**src/rtl/command_router_pkg.sv**
```systemverilog
// Shared types and response codes for the command router slice.
package command_router_pkg;

  typedef logic [7:0] byte_t;

  localparam byte_t RESP_ERR_OPCODE  = 8'hE0;
  localparam byte_t RESP_ERR_TIMEOUT = 8'hE1;
  localparam byte_t RESP_ACK         = 8'hAC;

endpackage

```
**src/rtl/command_router_if.sv**
```systemverilog
// Host byte stream, response stream and payload channels of the command router.
// All streams use valid/ready: a beat transfers on a clock edge where both are high;
// the source holds data stable while valid is high and ready is low.
interface command_router_if #(
  parameter int NUM_CH            = 4,
  parameter int MAX_PAYLOAD_BYTES = 32
) ();
  import command_router_pkg::*;

  logic                           cmd_in_valid;
  logic                           cmd_in_ready;
  byte_t                          cmd_in_data;
  logic                           cmd_out_valid;
  logic                           cmd_out_ready;
  byte_t                          cmd_out_data;
  logic [NUM_CH-1:0]              ch_valid;
  logic [NUM_CH-1:0]              ch_ready;
  logic [8*MAX_PAYLOAD_BYTES-1:0] ch_data;
  byte_t                          ch_ctx;

  modport master (
    output cmd_in_valid, cmd_in_data, cmd_out_ready, ch_ready,
    input  cmd_in_ready, cmd_out_valid, cmd_out_data, ch_valid, ch_data, ch_ctx
  );

  modport slave (
    input  cmd_in_valid, cmd_in_data, cmd_out_ready, ch_ready,
    output cmd_in_ready, cmd_out_valid, cmd_out_data, ch_valid, ch_data, ch_ctx
  );

endinterface

```
**src/rtl/command_router_payload_assembler.sv**
```systemverilog
// Byte counter plus payload register; byte k of a frame lands in data[8k+:8].
module command_router_payload_assembler
  import command_router_pkg::*;
#(
  parameter  int MAX_PAYLOAD_BYTES = 32,
  localparam int CW                = $clog2(MAX_PAYLOAD_BYTES + 1)
) (
  input  logic                           clk,
  input  logic                           rst,
  input  logic                           clear,
  input  logic                           load,
  input  byte_t                          din,
  input  logic [CW-1:0]                  len,
  output logic                           done,
  output logic [8*MAX_PAYLOAD_BYTES-1:0] data
);

  logic [CW-1:0] count;

  // High when the next loaded byte completes a payload of length len.
  assign done = (count + CW'(1)) == len;

  always_ff @(posedge clk or posedge rst) begin
    if (rst) begin
      count <= '0;
      data  <= '0;
    end else if (clear) begin
      count <= '0;
      data  <= '0;
    end else if (load) begin
      data[8*int'(count) +: 8] <= din;
      count                    <= count + CW'(1);
    end
  end

endmodule

```
**src/rtl/command_router.sv**
```systemverilog
// Byte-stream command decoder: frames opcode+payload and dispatches it on one of NUM_CH channels.
// Define COMMAND_ROUTER_ACK_EN to answer each dispatch and SET_CONTEXT with an 8'hAC response.
module command_router
  import command_router_pkg::*;
#(
  parameter int    NUM_CH            = 4,
  parameter int    MAX_PAYLOAD_BYTES = 32,
  parameter byte_t CH_OPCODE [NUM_CH] = '{8'hA1, 8'hB0, 8'hC0, 8'hC1},
  parameter int    CH_LEN    [NUM_CH] = '{24, 20, 0, 4},
  parameter byte_t CTX_OPCODE        = 8'hA0,
  parameter int    TIMEOUT_CYCLES    = 65535
) (
  input  logic                   clk,
  input  logic                   rst,
  command_router_if.slave        bus,
  output logic [1:0]             dbg_state
);

  localparam int CW = $clog2(MAX_PAYLOAD_BYTES + 1);
  localparam int TW = (TIMEOUT_CYCLES > 0) ? $clog2(TIMEOUT_CYCLES + 1) : 1;
  localparam int SW = (NUM_CH > 1) ? $clog2(NUM_CH) : 1;
  localparam logic [TW-1:0] TIMER_LAST = TW'((TIMEOUT_CYCLES > 0) ? TIMEOUT_CYCLES - 1 : 0);
`ifdef COMMAND_ROUTER_ACK_EN
  localparam bit ACK_EN = 1'b1;
`else
  localparam bit ACK_EN = 1'b0;
`endif

  for (genvar i = 0; i < NUM_CH; i++) begin : g_cfg_chk
    if (CH_LEN[i] > MAX_PAYLOAD_BYTES) begin : g_len
      $error("command_router: CH_LEN[%0d] exceeds MAX_PAYLOAD_BYTES", i);
    end
    if (CH_OPCODE[i] == CTX_OPCODE) begin : g_ctx
      $error("command_router: CH_OPCODE[%0d] collides with CTX_OPCODE", i);
    end
    for (genvar j = i + 1; j < NUM_CH; j++) begin : g_dup
      if (CH_OPCODE[i] == CH_OPCODE[j]) begin : g_same
        $error("command_router: CH_OPCODE[%0d] duplicates CH_OPCODE[%0d]", j, i);
      end
    end
  end

  typedef enum logic [1:0] {IDLE, PAYLOAD, DISPATCH, RESP} state_t;

  state_t        state_q, state_d;
  logic          is_ctx_q, is_ctx_d;
  logic [SW-1:0] sel_q, sel_d;
  logic [CW-1:0] len_q, len_d;
  logic [TW-1:0] timer_q, timer_d;
  byte_t         resp_q, resp_d;
  byte_t         ctx_q, ctx_d;
  logic          asm_clear, asm_load, asm_done;
  logic          hit;
  logic [SW-1:0] hit_idx;
  logic [CW-1:0] hit_len;

  always_comb begin
    hit     = 1'b0;
    hit_idx = '0;
    hit_len = '0;
    for (int i = 0; i < NUM_CH; i++) begin
      if (bus.cmd_in_data == CH_OPCODE[i]) begin
        hit     = 1'b1;
        hit_idx = SW'(i);
        hit_len = CW'(CH_LEN[i]);
      end
    end
  end

  always_comb begin
    state_d           = state_q;
    is_ctx_d          = is_ctx_q;
    sel_d             = sel_q;
    len_d             = len_q;
    timer_d           = timer_q;
    resp_d            = resp_q;
    ctx_d             = ctx_q;
    asm_clear         = 1'b0;
    asm_load          = 1'b0;
    bus.cmd_in_ready  = 1'b0;
    bus.cmd_out_valid = 1'b0;
    bus.ch_valid      = '0;
    case (state_q)
      IDLE: begin
        bus.cmd_in_ready = 1'b1;
        if (bus.cmd_in_valid) begin
          timer_d = '0;
          if (bus.cmd_in_data == CTX_OPCODE) begin
            is_ctx_d = 1'b1;
            state_d  = PAYLOAD;
          end else if (hit) begin
            is_ctx_d  = 1'b0;
            sel_d     = hit_idx;
            len_d     = hit_len;
            asm_clear = 1'b1;
            state_d   = (hit_len == '0) ? DISPATCH : PAYLOAD;
          end else begin
            resp_d  = RESP_ERR_OPCODE;
            state_d = RESP;
          end
        end
      end
      PAYLOAD: begin
        bus.cmd_in_ready = 1'b1;
        if (bus.cmd_in_valid) begin
          timer_d  = '0;
          asm_load = !is_ctx_q;
          // SET_CONTEXT carries a single byte and never touches the channel payload.
          if (is_ctx_q) begin
            ctx_d = bus.cmd_in_data;
            if (ACK_EN) begin
              resp_d  = RESP_ACK;
              state_d = RESP;
            end else begin
              state_d = IDLE;
            end
          end else if (asm_done) begin
            state_d = DISPATCH;
          end
        end else if (TIMEOUT_CYCLES > 0) begin
          if (timer_q == TIMER_LAST) begin
            asm_clear = 1'b1;
            resp_d    = RESP_ERR_TIMEOUT;
            state_d   = RESP;
          end else begin
            timer_d = timer_q + TW'(1);
          end
        end
      end
      DISPATCH: begin
        bus.ch_valid = NUM_CH'(1) << sel_q;
        if (bus.ch_ready[sel_q]) begin
          if (ACK_EN) begin
            resp_d  = RESP_ACK;
            state_d = RESP;
          end else begin
            state_d = IDLE;
          end
        end
      end
      RESP: begin
        bus.cmd_out_valid = 1'b1;
        if (bus.cmd_out_ready) state_d = IDLE;
      end
      default: state_d = IDLE;
    endcase
  end

  always_ff @(posedge clk or posedge rst) begin
    if (rst) begin
      state_q  <= IDLE;
      is_ctx_q <= 1'b0;
      sel_q    <= '0;
      len_q    <= '0;
      timer_q  <= '0;
      resp_q   <= '0;
      ctx_q    <= '0;
    end else begin
      state_q  <= state_d;
      is_ctx_q <= is_ctx_d;
      sel_q    <= sel_d;
      len_q    <= len_d;
      timer_q  <= timer_d;
      resp_q   <= resp_d;
      ctx_q    <= ctx_d;
    end
  end

  command_router_payload_assembler #(
    .MAX_PAYLOAD_BYTES (MAX_PAYLOAD_BYTES)
  ) u_asm (
    .clk   (clk),
    .rst   (rst),
    .clear (asm_clear),
    .load  (asm_load),
    .din   (bus.cmd_in_data),
    .len   (len_q),
    .done  (asm_done),
    .data  (bus.ch_data)
  );

  assign bus.cmd_out_data = resp_q;
  assign bus.ch_ctx       = ctx_q;
  assign dbg_state        = state_q;

endmodule

```
**src/flat_wrapper.sv**
```systemverilog
// flat-port wrapper written by rule: the top's interface ports become plain ports
module command_router_flat import command_router_pkg::*;
#(
  parameter int    NUM_CH            = 4,
  parameter int    MAX_PAYLOAD_BYTES = 32,
  parameter byte_t CH_OPCODE [NUM_CH] = '{8'hA1, 8'hB0, 8'hC0, 8'hC1},
  parameter int    CH_LEN    [NUM_CH] = '{24, 20, 0, 4},
  parameter byte_t CTX_OPCODE        = 8'hA0,
  parameter int    TIMEOUT_CYCLES    = 65535
)
  (clk, rst, dbg_state, bus_cmd_in_valid, bus_cmd_in_data, bus_cmd_out_ready, bus_ch_ready, bus_cmd_in_ready, bus_cmd_out_valid, bus_cmd_out_data, bus_ch_valid, bus_ch_data, bus_ch_ctx);
  command_router_if #(.NUM_CH(NUM_CH), .MAX_PAYLOAD_BYTES(MAX_PAYLOAD_BYTES)) bus_i ();
  input  logic clk;
  input  logic rst;
  output logic [1:0] dbg_state;
  input wire logic [$bits(bus_i.cmd_in_valid)-1:0] bus_cmd_in_valid;
  input wire logic [$bits(bus_i.cmd_in_data)-1:0] bus_cmd_in_data;
  input wire logic [$bits(bus_i.cmd_out_ready)-1:0] bus_cmd_out_ready;
  input wire logic [$bits(bus_i.ch_ready)-1:0] bus_ch_ready;
  output wire logic [$bits(bus_i.cmd_in_ready)-1:0] bus_cmd_in_ready;
  output wire logic [$bits(bus_i.cmd_out_valid)-1:0] bus_cmd_out_valid;
  output wire logic [$bits(bus_i.cmd_out_data)-1:0] bus_cmd_out_data;
  output wire logic [$bits(bus_i.ch_valid)-1:0] bus_ch_valid;
  output wire logic [$bits(bus_i.ch_data)-1:0] bus_ch_data;
  output wire logic [$bits(bus_i.ch_ctx)-1:0] bus_ch_ctx;
  assign bus_i.cmd_in_valid = bus_cmd_in_valid;
  assign bus_i.cmd_in_data = bus_cmd_in_data;
  assign bus_i.cmd_out_ready = bus_cmd_out_ready;
  assign bus_i.ch_ready = bus_ch_ready;
  assign bus_cmd_in_ready = bus_i.cmd_in_ready;
  assign bus_cmd_out_valid = bus_i.cmd_out_valid;
  assign bus_cmd_out_data = bus_i.cmd_out_data;
  assign bus_ch_valid = bus_i.ch_valid;
  assign bus_ch_data = bus_i.ch_data;
  assign bus_ch_ctx = bus_i.ch_ctx;
  command_router #(.NUM_CH(NUM_CH), .MAX_PAYLOAD_BYTES(MAX_PAYLOAD_BYTES), .CH_OPCODE(CH_OPCODE), .CH_LEN(CH_LEN), .CTX_OPCODE(CTX_OPCODE), .TIMEOUT_CYCLES(TIMEOUT_CYCLES)) u_core (.clk(clk), .rst(rst), .bus(bus_i), .dbg_state(dbg_state));
endmodule
```
**config.mk**
```make
export PLATFORM = asap7
export DESIGN_NAME = command_router_flat
export DESIGN_NICKNAME = d
export VERILOG_FILES = /design/src/rtl/command_router_pkg.sv /design/src/rtl/command_router_if.sv /design/src/rtl/command_router_payload_assembler.sv /design/src/rtl/command_router.sv /design/src/flat_wrapper.sv
export SDC_FILE = /design/constraint.sdc
export NUM_CORES = 1
export LEC_CHECK = 0
export ABC_AREA = 1
export BUFFER_PORTS_ARGS = -buffer_cell BUFx2_ASAP7_75t_R
export CORE_ASPECT_RATIO = 1.4
export CORE_MARGIN = 1.5
export CORE_UTILIZATION = 40
export CORNER = TC
export DETAILED_ROUTE_END_ITERATION = 10
export PLACE_DENSITY = 0.64
export SLEW_MARGIN = 20
export SYNTH_ARGS = -nofsm -noshare
export SYNTH_HDL_FRONTEND = slang
export SYNTH_SLANG_ARGS = --single-unit
```
**constraint.sdc**
```tcl
# times in ps, capacitances in fF
create_clock -name clk -period 1020 [get_ports clk]
set_input_delay 204 -clock clk [delete_from_list [all_inputs] [get_ports clk]]
set_output_delay 204 -clock clk [all_outputs]
set_load 0.5 [all_outputs]
```
# [Yosys cells after proc, flatten, opt, wreduce, memory -nomap -nowiden]
# Cells that the tools add are included.
[totals] output_inout_bits=280 regBits=305 word_cells=102 input_bits=16
[classes] n_mux=52 n_eq_ne=20 n_bitwise=1 reduce_logical=13 shifts=3 n_addsub=3 magnitude_cmp=1
[ops] cell="256-bit two-way mux" count=2
[ops] cell="256-bit bitwise mux" count=1
[ops] cell="8-bit by 33-bit variable shift with 256-bit output (first input constant)" count=1
[ops] cell="8-bit by 33-bit variable part select with 256-bit output" count=1
[ops] cell="16-bit two-way mux" count=3
[ops] cell="8-bit == test (second input constant)" count=5
[ops] cell="8-bit two-way mux" count=5
[ops] cell="9-bit negation with 33-bit output" count=1
[ops] cell="16-bit one-hot mux with 2 select lines" count=1
[ops] cell="2-bit two-way mux" count=12
[ops] cell="5-bit two-way mux" count=4
[ops] cell="1-bit two-way mux" count=17
[ops] cell="16-bit by 1-bit adder with 16-bit output (second input constant)" count=1
[ops] cell="16-bit == test (second input constant)" count=1
[ops] cell="8-bit one-hot mux with 2 select lines" count=1
[ops] cell="6-bit two-way mux" count=2
[ops] cell="2-bit inequality test (second input constant)" count=5
[ops] cell="3-bit AND reduction" count=3
[ops] cell="2-bit one-hot mux with 4 select lines" count=1
[ops] cell="6-bit by 1-bit adder with 6-bit output (second input constant)" count=1
[ops] cell="6-bit == test" count=1
[ops] cell="6-bit zero test" count=1
[ops] cell="6-bit AND reduction" count=1
[ops] cell="2-bit nonzero test" count=3
[ops] cell="17 further kinds" count=19

# [Depth between registers and ports, before layout]
# Gate-level depths: netlist of the first run.
[depth] depth_word=11 ltp_mapped=12 depth_no_buf=9

# [Hierarchy]
# A second synthesis of the first run with hierarchy kept.
[unflattened] cells_unflattened=1775 area_unflattened_um2=245.731
[by_module_without_submodules] module="command_router_payload_assembler" cells_per_inst=1499 seq_area_each_um2=99.319 n_inst=1 area_per_inst_um2=211.541
[by_module_without_submodules] module="command_router" cells_per_inst=276 seq_area_each_um2=12.510 n_inst=1 area_per_inst_um2=34.190

# [Worst setup path after synthesis of the first run]
# Ideal clock, no wire load.
[synth_timing] kind="input-to-reg" startpoint="in bus_cmd_in_data[3]" endpoint="reg u_core.u_asm.data[160]" stages=9 setup_slack_ps=551.8 t_arrival_ps=439.7 setup_ps=28.5 required_time_ps=991.5 path_buffers=2 path_cell_list="BUFx3 > NOR2x1 > AND3x1 > NAND2x1 > NAND3x1 > AOI21x1 > BUFx4f > OAI21x1 > OAI21x1"
[synth_via] elab_chain_cells=10 word_cells_on_any_way=18 cone_classes="eq/ne (5); shift (1); mux (11); reduce/logical (1)"
[synth_lines] element="from (decl)" line_no="flat_wrapper.sv:17" rtl="input wire logic [$bits(bus_i.cmd_in_data)-1:0] bus_cmd_in_data;"
[synth_lines] element="8-bit == test" line_no="command_router.sv:62" rtl="if (bus.cmd_in_data == CH_OPCODE[i]) begin"
[synth_lines] element="1-bit two-way mux (4 in a row)" line_no="command_router.sv:62"
[synth_lines] element="1-bit two-way mux" line_no="command_router.sv:91" rtl="end else if (hit) begin"
[synth_lines] element="1-bit two-way mux" line_no="command_router.sv:88" rtl="if (bus.cmd_in_data == CTX_OPCODE) begin"
[synth_lines] element="1-bit two-way mux" line_no="command_router.sv:86" rtl="if (bus.cmd_in_valid) begin"
[synth_lines] element="1-bit one-hot mux with 2 select lines" line_no="command_router.sv:83" rtl="case (state_q)"
[synth_lines] element="256-bit two-way mux / 2-bit nonzero test (equally long branches)"
[synth_lines] element="to (signal, indexed assignment)" line_no="command_router_payload_assembler.sv:31" rtl="data[8*int'(count) +: 8] <= din;"
[synth_lines] element="to (decl)" line_no="command_router_payload_assembler.sv:15" rtl="output logic [8*MAX_PAYLOAD_BYTES-1:0] data"
# Several ways; a longest one is shown, not always the timed one. The select of a mux whose other input is x is not followed.
# A chain may end at the register's enable or synchronous reset.

# [Worst setup path in the final report of the first run]
[layout_timing] startpoint="reg u_core.u_asm.count[2]" endpoint="reg u_core.u_asm.data[10]"
[layout_via] elab_chain_cells=5 word_cells_on_any_way=6 cone_classes="add/sub (1); shift (2); mux (3)"
[layout_lines] element="from (decl)" line_no="command_router_payload_assembler.sv:18" rtl="logic [CW-1:0] count;"
[layout_lines] element="from (signal assigned)" line_no="command_router_payload_assembler.sv:32" rtl="count <= count + CW'(1);"
[layout_lines] element="9-bit negation with 33-bit output *" line_no="command_router_payload_assembler.sv:31"
[layout_lines] element="8-bit by 33-bit variable part select with 256-bit output / 8-bit by 33-bit variable shift with 256-bit output (equally long branches)" line_no="command_router_payload_assembler.sv:31"
[layout_lines] element="256-bit bitwise mux *" line_no="command_router_payload_assembler.sv:31"
[layout_lines] element="256-bit two-way mux *" line_no="command_router_payload_assembler.sv:30" rtl="end else if (load) begin"
[layout_lines] element="256-bit two-way mux *" line_no="command_router_payload_assembler.sv:27" rtl="end else if (clear) begin"
# Every way passes the cells marked *; elsewhere a longest branch is shown, timed or not. The select of a mux whose other input is x is not followed.

==> impl_metrics.sql, run 1 <==
INSERT INTO impl_metrics (metric_group, metric, value, unit) VALUES
('run_status', 'status', 'complete, no violations', ''),
('setup_path', 'start_kind', 'flip-flop', ''),
('timing', 'clock.fmax', '1880', 'MHz'),
('setup_path', 'r2r_slack', '488', 'ps'),
('clock_tree', 'post_cts_setup_repair_bufs', '0', ''),
('setup_path', 'critPathCapture', 'u_core.u_asm.data[10]', ''),
('yosys', 'yosysWarnings', '1', ''),
('timing', 'totalNegativeSetupSlack', '0', 'ps'),
('timing', 'final.hold.worst_slack', '55.4', 'ps'),
('timing', 'finClkSkew', '8.38', 'ps'),
('place', 'place_hpwl', '4350', 'um'),
('global_route', 'grt_start_max_net_pins', '177', ''),
('yosys', 'postSynthCellCount', '1512', ''),
('timing', 'rsz0062_at_grt', 'no', ''),
('floorplanning', 'io_pins', '296', ''),
('detailed_routing', 'wirelength', '5750', 'um'),
('floorplanning', 'coreArea', '546', 'um^2'),
('detailed_routing', 'post_drt_wl_per_cell', '2.54', 'um'),
('power_and_ir_drop', 'p_per_area', '4420', 'nW/um^2'),
('detailed_routing', 'remaining_drc_errors', '0', ''),
('clock_tree', 'postCtsHoldBufs', '0', ''),
('floorplanning', 'die_y', '30.8', 'um'),
('yosys', 'synth_largest_type_area_fraction', '0.507', ''),
('yosys', 'synth_top_cells_by_area', 'DFFASRHQNx1 (51%), OAI22x1 (8.5%), INVx1 (7.0%)', ''),
('global_route', 'first_global_vias', '14100', ''),
('yosys', 'synth_most_common_cell', 'INVx1', ''),
('clock_tree', 'numCtsBuffers', '17', ''),
('final_layout', 'finalNetCount', '2071', ''),
('detailed_routing', 'vias_per_cell', '6.75', ''),
('global_route', 'grt_total_ovfl', '0', ''),
('setup_path', 'worst_ep_required_time', '1083', 'ps'),
('global_route', 'grt_first_pass_wirelength', '8600', 'um'),
('final_layout', 'area_growth', '19.3', '%'),
('final_layout', 'diodes', '0', ''),
('final_layout', 'share_of_post_route_cells_with_drive_strength_above_1', '0.213', ''),
('clock_tree', 'clock_tree.root_cell', 'BUFx8', ''),
('setup_path', 'timing_worst_setup_path_type', 'reg2reg', ''),
('setup_path', 'r2r_end', 'u_core.u_asm.data[10]', ''),
('setup_path', 'critical_path.startpoint', 'u_core.u_asm.count[2]', ''),
('yosys', 'synth_sequential_area_ratio', '0.507', ''),
('yosys', 'postSynthAreaPerCell', '0.146', 'um^2'),
('setup_path', 'cp_max_fo', '12', ''),
('yosys', 'synth_comb_area_leader', 'simple AND/OR/NAND/NOR gates', ''),
('setup_path', 'r2r.worst_path.cells', '7', ''),
('place', 'buffer_ports.inserted', '291', ''),
('floorplanning', 'area_of_the_die', '704', 'um^2'),
('floorplanning', 'rows', '102', ''),
('clock_tree', 'cts_tree', 'done', ''),
('job', 'maxCapViolCount', '0', ''),
('yosys', 'post_synth_and_or_nand_nor_area_fraction', '0.192', ''),
('detailed_routing', 'drt_pass1_iterations', '3', ''),
('yosys', 'yosys.area_share.adder', '0', ''),
('power_and_ir_drop', 'irDropWorstVdd', '1.70', 'mV'),
('timing', 'setup_viol', '0', ''),
('worst_hold_path', 'hp-class', 'reg2reg', ''),
('yosys', 'synth.distinct_cells', '39', ''),
('clock_tree', 'clock_pin_slew_on_the_worst_setup_and_hold_paths', '17', 'ps'),
('detailed_routing', 'remaining_antenna_violation_count', '0', ''),
('clock_tree', 'ctsLongestPathBuffers', '3', ''),
('clock_tree', 'cts-resized-gates', '0', ''),
('yosys', 'xor_xnor_cell_area_share_of_the_yosys_netlist', '0.00654', ''),
('timing', 'timing.slew.headroom', '0.273', ''),
('yosys', 'syn_area', '221', 'um^2'),
('floorplanning', 'start_util', '0.404', ''),
('detailed_routing', 'iteration_0_drc_count_of_the_detailed_router', '370', ''),
('clock_tree', 'htreeDepth', '1', ''),
('detailed_routing', 'vias', '15300', ''),
('timing', 'final_min_period', '532', 'ps'),
('floorplanning', 'die_w', '22.9', 'um'),
('yosys', 'synth-async-reset-ratio', '1.00', ''),
('clock_tree', 'clock_tree_sinks', '295', '');
registers in the layout (all words and copies together), names as in the netlist:
| signal | cells |
|---|---|
| u_core.is_ctx_q | 1 |
| u_core.u_asm.count | 6 |
| u_core.bus.ch_ctx | 8 |
| u_core.u_asm.data | 256 |
| u_core.bus.cmd_out_data | 2 |
| u_core.sel_q | 2 |
| u_core.len_q | 2 |
| u_core.dbg_state | 2 |
| u_core.timer_q | 16 |
where the power goes:
part / internal, uW / switching, uW / leakage (uW)
clock: 130 / 121 / 0.0102
combinational: 163 / 214 / 0.144
sequential: 450 / 84.6 / 0.0573
worst min path at each step:
stage                                 startpoint                endpoint  slack [ps]  depth (start not counted)
final                      u_core.u_asm.data[24]   u_core.u_asm.data[24]          55                          1
after global routing      u_core.u_asm.data[247]  u_core.u_asm.data[247]          57                          1
after CTS                 u_core.u_asm.data[247]  u_core.u_asm.data[247]          56                          1
after detailed placement    u_core.u_asm.data[1]    u_core.u_asm.data[1]          56                          1
after global placement     u_core.u_asm.data[43]   u_core.u_asm.data[43]          56                          1
after floorplan           u_core.u_asm.data[244]  u_core.u_asm.data[244]          54                          1
worst max-delay path: stages (launching register included):
cell	delay (ps)
DFFASRHQNx1	103
AND3x4	62
NAND3x2	22
NOR2x1	74
NOR2x1	100
INVx1	77
OR3x1	48
OAI22x1	15
through the flow:
step | instances | instance area, um^2 | worst slack [ps] | total power [uW]
detailed placement | 2237 | 255 | 423 | 924
global route | 2269 | 263 | 473 | 1210
global placement | 2237 | 255 | 425 | 920
floorplan | 1809 | 234 | 416 | 780
CTS | 2266 | 262 | 488 | 1170
finish | 2269 | 263 | 488 | 1160
cells by family (layout without fill, tap and decap cells):
logic type | Yosys count | count (layout)
buffers and inverters | 439 | 695
XOR/XNOR | 9 | 9
AND/OR/NAND/NOR | 426 | 426
other | 2 | 299
AO/OA/AOI/OAI | 341 | 341
flip-flops | 295 | 295
placed cells by master (no fill, tap or decap), drive strengths merged:
cell and count:
AOI211 4, OA21 6, AO21 52, OR4 3, OAI21 124, AO22 1, XNOR2 1, TIELO 4
AO32 5, BUF 319, AND2 39, AND5 1, AND4 11, NOR2 94, NOR3 3, XOR2 8
OAI22 128, OR3 36, OR5 1, NAND2 146, OR2 3, CKINVDC 1, NAND3 29, AOI21 21
AND3 60, INV 375, TIEHI 295, DFFASRHQN 295
final cells by class:
| class | instances | area, um^2 |
|---|---|---|
| fill | 2907 | 283 |
| sequential | 295 | 112 |
| multi-input combinational | 776 | 85.9 |
| timing repair buffer | 296 | 22.9 |
| inverter | 370 | 16.7 |
| tie | 299 | 13.1 |
| clock buffer | 23 | 6.15 |
| tap | 204 | 5.95 |
| clock inverter | 6 | 0.758 |
per-layer routing:
layer	wire length [um]	up-vias	global-route usage	share of wire
M1	-	5534	-	-
M2	2080	8655	0.213	0.36
M3	3000	964	0.208	0.52
M4	525	166	0.0241	0.091
M5	147	0	0.0173	0.026
M6	0	0	0	0
M7	0	-	0	0
No activity file was read; power rests on OpenSTA's default activity.
==> inputs of run 2 (changes only) <==
==> constraint.sdc (replaced) <==
# times in ps, capacitances in fF
create_clock -name clk -period 445 [get_ports clk]
set_input_delay 89 -clock clk [delete_from_list [all_inputs] [get_ports clk]]
set_output_delay 89 -clock clk [all_outputs]
set_load 0.5 [all_outputs]
==> run 2 against run 1 <==
Design area rose by 0.59%; flip-flop and latch count unchanged; combinational power up 140%; sequential share of layout area shrank 0.25 points; hold slack worse by 46 ps; largest cell class unchanged; clock-buffer cell count is 1 higher; clock skew rose by 0.73 ps; via count up 2.0%; cell count up 1.4%; global-route usage grew 0.13 points; register-to-register slack got worse by 450 ps; routed wire length increased by 1.3%.
==> impl_metrics.sql, run 2 (same netlist as run 1, synthesis figures left out) <==
INSERT INTO impl_metrics (metric_group, metric, value, unit) VALUES
('run_status', 'status', 'complete, no violations', ''),
('detailed_routing', 'vias', '15600', ''),
('clock_tree', 'clock_tree.root_cell', 'BUFx8', ''),
('power_and_ir_drop', 'p_per_area', '10000', 'nW/um^2'),
('final_layout', 'share_of_post_route_cells_with_drive_strength_above_1', '0.225', ''),
('floorplanning', 'die_y', '30.8', 'um'),
('timing', 'finalMaxSlewViolations', '0', ''),
('detailed_routing', 'remaining_antenna_violation_count', '0', ''),
('final_layout', 'instances_no_fill', '2300', ''),
('timing', 'rsz0062_at_grt', 'no', ''),
('detailed_routing', 'post_drt_wl_per_cell', '2.53', 'um'),
('clock_tree', 'htreeDepth', '1', ''),
('clock_tree', 'clock_tree_sinks', '295', ''),
('global_route', 'first_global_vias', '14200', ''),
('setup_path', 'timing.critical_path.arrival', '485', 'ps'),
('timing', 'finalHoldViolCount', '0', ''),
('job', 'maxCapViolCount', '0', ''),
('worst_hold_path', 'hp-class', 'in2async', ''),
('clock_tree', 'cts_tree', 'done', ''),
('floorplanning', 'start_util', '0.404', ''),
('final_layout', 'area_growth', '20.0', '%'),
('clock_tree', 'postCtsHoldBufs', '0', ''),
('clock_tree', 'numCtsBuffers', '16', ''),
('place', 'place.detailed.instances', '2272', ''),
('detailed_routing', 'iteration_0_drc_count_of_the_detailed_router', '335', ''),
('floorplanning', 'io_pins', '296', ''),
('clock_tree', 'cts-resized-gates', '0', ''),
('power_and_ir_drop', 'irDropWorstVdd', '4.08', 'mV'),
('final_layout', 'layout.area.seq', '112', 'um^2'),
('timing', 'worst_pin_slew', '240', 'ps'),
('timing', 'final.period_utilization', '0.916', ''),
('clock_tree', 'post_cts_setup_repair_bufs', '0', ''),
('clock_tree', 'clock_pin_slew_on_the_worst_setup_and_hold_paths', '17', 'ps'),
('global_route', 'grt_total_ovfl', '0', ''),
('clock_tree', 'clk_latency', '88', 'ps'),
('final_layout', 'diodes', '0', ''),
('final_layout', 'layout.filler_cells', '2976', ''),
('final_layout', 'layout_commonest_cell', 'INVx1', ''),
('timing', 'finClkSkew', '9.11', 'ps'),
('place', 'buffer_ports.inserted', '291', ''),
('power_and_ir_drop', 'power_leakage', '0.214', 'uW'),
('floorplanning', 'die_w', '22.9', 'um'),
('floorplanning', 'area_of_the_die', '704', 'um^2'),
('setup_path', 'cp_max_fo', '19', ''),
('detailed_routing', 'drt_pass1_iterations', '4', ''),
('setup_path', 'timing_worst_setup_path_type', 'reg2reg', ''),
('timing', 'timing.slew.headroom', '0.250', ''),
('setup_path', 'ff_to_ff_start', 'u_core.u_asm.count[0]', ''),
('timing', 'clock.fmax', '2450', 'MHz'),
('global_route', 'grt_util_all_layers', '0.0969', ''),
('final_layout', 'multi_input_area', '85.9', 'um^2'),
('place', 'place.gp.congestion', '0.563', ''),
('final_layout', 'finalNetCount', '2102', ''),
('place', 'place_hpwl', '4500', 'um'),
('timing', 'final_min_period', '407', 'ps'),
('setup_path', 'start_kind', 'flip-flop', ''),
('setup_path', 'critical_path.startpoint', 'u_core.u_asm.count[0]', ''),
('timing', 'totalNegativeSetupSlack', '0', 'ps'),
('timing', 'setup_viol', '0', ''),
('clock_tree', 'ctsLongestPathBuffers', '3', ''),
('detailed_routing', 'vias_per_cell', '6.79', ''),
('final_layout', 'top_register', 'u_core.u_asm.data', ''),
('floorplanning', 'coreArea', '546', 'um^2'),
('global_route', 'grt_first_pass_wirelength', '8710', 'um'),
('detailed_routing', 'wirelength', '5830', 'um'),
('floorplanning', 'rows', '102', ''),
('global_route', 'grt_start_max_net_pins', '93', ''),
('detailed_routing', 'remaining_drc_errors', '0', ''),
('setup_path', 'endpoint_kind', 'flip-flop', ''),
('final_layout', 'mostFrequentLayoutCells', 'INVx1 (351), DFFASRHQNx1 (295), TIEHIx1 (295), BUFx2 (293), OAI22x1 (128)', ''),
('final_layout', 'largest_reg_flops', '256', ''),
('setup_path', 'worst_ep_required_time', '522', 'ps');
[run 2: final timing paths]
path	end	slack, ps	cells after the start
worst max-delay path	u_core.u_asm.data[203]	38	9
worst min-delay path	u_core.u_asm.data[198]	10	2
worst max register to register	u_core.u_asm.data[203]	38	9
worst min register to register	u_core.u_asm.data[247]	55	1
max in group asynchronous	u_core.dbg_state[1]	269	3
min in group clk	u_core.bus.ch_ctx[1]	32	2
[run 2: per-layer routing]
metal  routed length, um  track usage  part of all wire
M2                  2090        0.210              0.36
M3                  3110        0.217              0.53
M4                   479       0.0240             0.082
M5                   141       0.0169             0.024
M6                     0            0                 0
M7                     0            0                 0
[run 2: area by class of cell]
cell class	instances	area share
Sequential cell	295	0.422
Multi-Input combinational cell	776	0.324
Timing Repair Buffer	328	0.0943
Inverter	370	0.0629
Tie cell	299	0.0494
Clock buffer	24	0.0229
Tap cell	204	0.0225
Clock inverter	4	0.00116
[run 2: critical path, cell delays in order (launching register included)]
cell	delay, ps
DFFASRHQNx1	64
BUFx3	32
AND2x2	27
AO21x1	25
NAND2x1	52
INVx2	62
NOR2x2	50
INVx2	14
OAI21x1	45
OAI21x1	19
[run 2: where the power goes]
group          internal (uW)  switching [uW]  leakage, uW  total, uW
clock network            286             269      0.00961        555
logic                    387             500        0.148        887
registers               1030             182       0.0573       1210
[run 2: per-stage QoR]
stage          setup slack [ps]  power (uW)  instance area (um^2)  hold WS, ps  utilization
5_1_grt                    20.1        2750                   265         7.52        0.485
3_3_place_gp               41.4        2120                   258         55.9        0.473
6_report                   37.5        2650                   265         9.73        0.485
3_5_place_dp               37.0        2130                   258         55.8        0.473
4_1_cts                    38.0        2680                   265         15.1        0.485
2_1_floorplan              91.8        1790                   234         54.0            -
==> inputs of run 3 (changes only) <==
--- a/config.mk
+++ b/config.mk
@@ -5,14 +5,13 @@
 export SDC_FILE = /design/constraint.sdc
 export NUM_CORES = 1
 export LEC_CHECK = 0
-export ABC_AREA = 1
 export BUFFER_PORTS_ARGS = -buffer_cell BUFx2_ASAP7_75t_R
 export CORE_ASPECT_RATIO = 1.4
 export CORE_MARGIN = 1.5
 export CORE_UTILIZATION = 40
 export CORNER = TC
 export DETAILED_ROUTE_END_ITERATION = 10
-export PLACE_DENSITY = 0.64
+export PLACE_DENSITY_LB_ADDON = 0.15
 export SLEW_MARGIN = 20
 export SYNTH_ARGS = -nofsm -noshare
 export SYNTH_HDL_FRONTEND = slang
==> run 3 against run 2 <==
Synthesized cell count is 5.9% lower; clock power is 4.1% higher; combinational power is 27% lower; core utilization is 0.40 points higher; largest cell class unchanged; maximum frequency is 3.5% lower; largest power group unchanged; critical path type unchanged; critical endpoint is now u_core.u_asm.data[59].
==> impl_metrics.sql, run 3 <==
INSERT INTO impl_metrics (metric_group, metric, value, unit) VALUES
('global_route', 'grt_total_ovfl', '0', ''),
('yosys', 'postSynthCellCount', '1423', ''),
('place', 'place.gp.congestion', '0.600', ''),
('yosys', 'synth_top_cells_by_area', 'DFFASRHQNx1 (54%), INVx1 (6.5%), OAI22x1 (5.0%)', ''),
('final_layout', 'mostFrequentLayoutCells', 'INVx1 (308), DFFASRHQNx1 (295), TIEHIx1 (295), BUFx2 (293), NAND2x1 (107)', ''),
('yosys', 'synth-async-reset-ratio', '1.00', ''),
('timing', 'clock.fmax', '2370', 'MHz'),
('setup_path', 'start_kind', 'flip-flop', ''),
('clock_tree', 'postCtsHoldBufs', '0', ''),
('detailed_routing', 'post_drt_wl_per_cell', '2.74', 'um'),
('final_layout', 'share_of_post_route_cells_with_drive_strength_above_1', '0.298', ''),
('job', 'maxCapViolCount', '0', ''),
('global_route', 'grt_start_max_net_pins', '82', ''),
('timing', 'finalHoldViolCount', '0', ''),
('yosys', 'yosysTopAreaCell', 'DFFASRHQNx1', ''),
('yosys', 'yosys.area_share.adder', '0', ''),
('clock_tree', 'htreeDepth', '1', ''),
('yosys', 'synth_largest_type_area_fraction', '0.537', ''),
('timing', 'final.period_utilization', '0.949', ''),
('final_layout', 'area_growth', '20.7', '%'),
('detailed_routing', 'iteration_0_drc_count_of_the_detailed_router', '501', ''),
('yosys', 'netlist_top_cells_count', 'INVx1 (309), DFFASRHQNx1 (295), NAND2x1 (107)', ''),
('clock_tree', 'ctsLongestPathBuffers', '3', ''),
('yosys', 'postSynthAreaPerCell', '0.146', 'um^2'),
('yosys', 'synth_compound_gate_area_share', '0.192', ''),
('timing', 'final.hold.worst_slack', '18.3', 'ps'),
('clock_tree', 'post_cts_setup_repair_bufs', '0', ''),
('global_route', 'grt_first_pass_wirelength', '8800', 'um'),
('yosys', 'xor_xnor_cell_area_share_of_the_yosys_netlist', '0.00693', ''),
('detailed_routing', 'remaining_antenna_violation_count', '0', ''),
('yosys', 'synth.distinct_cells', '37', ''),
('setup_path', 'endpoint_kind', 'flip-flop', ''),
('final_layout', 'finalNetCount', '1984', ''),
('timing', 'timing.slew.headroom', '0.468', ''),
('timing', 'rsz0062_at_grt', 'no', ''),
('final_layout', 'layout.filler_cells', '2715', ''),
('clock_tree', 'clock_tree_sinks', '295', ''),
('global_route', 'first_global_vias', '13900', ''),
('final_layout', 'layout_commonest_cell', 'INVx1', ''),
('floorplanning', 'start_util', '0.405', ''),
('clock_tree', 'clk_latency', '88', 'ps'),
('timing', 'totalNegativeSetupSlack', '0', 'ps'),
('timing', 'final_min_period', '422', 'ps'),
('final_layout', 'diodes', '0', ''),
('floorplanning', 'coreArea', '514', 'um^2'),
('place', 'place_hpwl', '4360', 'um'),
('detailed_routing', 'wirelength', '5970', 'um'),
('power_and_ir_drop', 'p_per_area', '8160', 'nW/um^2'),
('setup_path', 'worst_ep_required_time', '521', 'ps'),
('floorplanning', 'area_of_the_die', '669', 'um^2'),
('timing', 'finalMaxSlewViolations', '0', ''),
('setup_path', 'cp_max_fo', '45', ''),
('final_layout', 'top_register', 'u_core.u_asm.data', ''),
('clock_tree', 'cts_tree', 'done', ''),
('yosys', 'synth_ff_type', 'DFFASRHQNx1', ''),
('setup_path', 'timing.critical_path.arrival', '498', 'ps'),
('place', 'buffer_ports.inserted', '291', ''),
('detailed_routing', 'vias', '15900', ''),
('global_route', 'grt_util_all_layers', '0.104', ''),
('detailed_routing', 'remaining_drc_errors', '0', ''),
('clock_tree', 'clock_tree.root_cell', 'BUFx8', ''),
('worst_hold_path', 'hp-class', 'in2async', ''),
('yosys', 'syn_area', '208', 'um^2'),
('yosys', 'post_synth_and_or_nand_nor_area_fraction', '0.160', ''),
('yosys', 'synth_comb_area_leader', 'compound AO/OA/AOI/OAI gates', ''),
('clock_tree', 'cts-resized-gates', '0', ''),
('setup_path', 'timing_worst_setup_path_type', 'reg2reg', ''),
('yosys', 'synth.ff_latch_count', '295', ''),
('yosys', 'synth_sequential_area_ratio', '0.537', ''),
('run_status', 'status', 'complete, no violations', ''),
('final_layout', 'largest_reg_flops', '256', ''),
('clock_tree', 'numCtsBuffers', '17', ''),
('yosys', 'synth_most_common_cell', 'INVx1', ''),
('power_and_ir_drop', 'irDropWorstVdd', '2.96', 'mV'),
('floorplanning', 'die_y', '30.0', 'um'),
('yosys', 'yosysWarnings', '1', ''),
('detailed_routing', 'vias_per_cell', '7.32', ''),
('floorplanning', 'die_w', '22.3', 'um'),
('clock_tree', 'clock_pin_slew_on_the_worst_setup_and_hold_paths', '17', 'ps'),
('floorplanning', 'io_pins', '296', ''),
('floorplanning', 'rows', '99', ''),
('detailed_routing', 'drt_pass1_iterations', '4', ''),
('timing', 'setup_viol', '0', ''),
('timing', 'finClkSkew', '9.11', 'ps'),
('timing', 'worst_pin_slew', '170', 'ps'),
('power_and_ir_drop', 'power_leakage', '0.170', 'uW');
[run 3: power breakdown]
part	total, uW	internal [uW]	leakage [uW]	switching, uW
clock	578	306	0.0102	272
sequential	825	735	0.0478	90.8
combinational	646	313	0.112	333
[run 3: cells by family (layout without fill, tap and decap cells)]
kind of cell,after synthesis,count (layout)
DFF,295,295
AOI/OAI and AO/OA,336,336
xor gates and xnor gates,9,9
other,2,299
buffers and inverters,415,673
and+or+nand+nor,366,366
[run 3: path summary, 6_finish.rpt]
check                                        from                     end  slack (ps)  cells after the start
setup / recovery                u_core.timer_q[6]   u_core.u_asm.data[59]          23                      7
max in group asynchronous                     rst   u_core.u_asm.data[82]         275                      3
min in group clk               bus_cmd_in_data[7]   u_core.u_asm.data[15]          53                      4
hold reg to reg            u_core.u_asm.data[143]  u_core.u_asm.data[143]          56                      1
hold / removal                                rst  u_core.u_asm.data[188]          18                      2
setup reg to reg                u_core.timer_q[6]   u_core.u_asm.data[59]          23                      7
[run 3: worst max-delay path, cell delays in order, from the launching register on]
cell,delay (ps)
DFFASRHQNx1,70
OR5x1,56
OR5x1,48
OR5x1,63
OA21x2,40
BUFx6f,28
AND2x2,48
AO32x1,33
[run 3: metrics by stage]
stage	setup slack, ps	utilization	instances	instance area [um^2]	total power (uW)
finish	22.6	0.489	2176	251	2050
global route	14.0	0.489	2176	251	2120
CTS	34.4	0.489	2176	251	2060
detailed placement	43.2	0.476	2147	245	1490
global placement	46.1	0.476	2147	245	1480
floorplan	45.4	-	1720	221	1280
[run 3: routing by layer]
| metal | routed length, um | up-vias | part of all wire | global-route usage |
|---|---|---|---|---|
| M2 | 2240 | 9134 | 0.37 | 0.245 |
| M3 | 2980 | 1146 | 0.50 | 0.216 |
| M1 | - | 5472 | - | - |
| M4 | 584 | 176 | 0.098 | 0.0262 |
| M7 | 0 | - | 0 | 0 |
| M5 | 169 | 0 | 0.028 | 0.0189 |
| M6 | 0 | 0 | 0 | 0 |
[run 3: cell type report]
cell class,count,area [um^2],area share
inverters,309,13.6,0.0542
flip-flops and latches,295,112,0.445
multi-input cells,711,74.8,0.297
tie cells,299,13.1,0.0520
clock inverters,3,0.248,0.000986
well taps,198,5.77,0.0230
repair buffers,335,25.5,0.102
clock buffers,26,6.50,0.0259
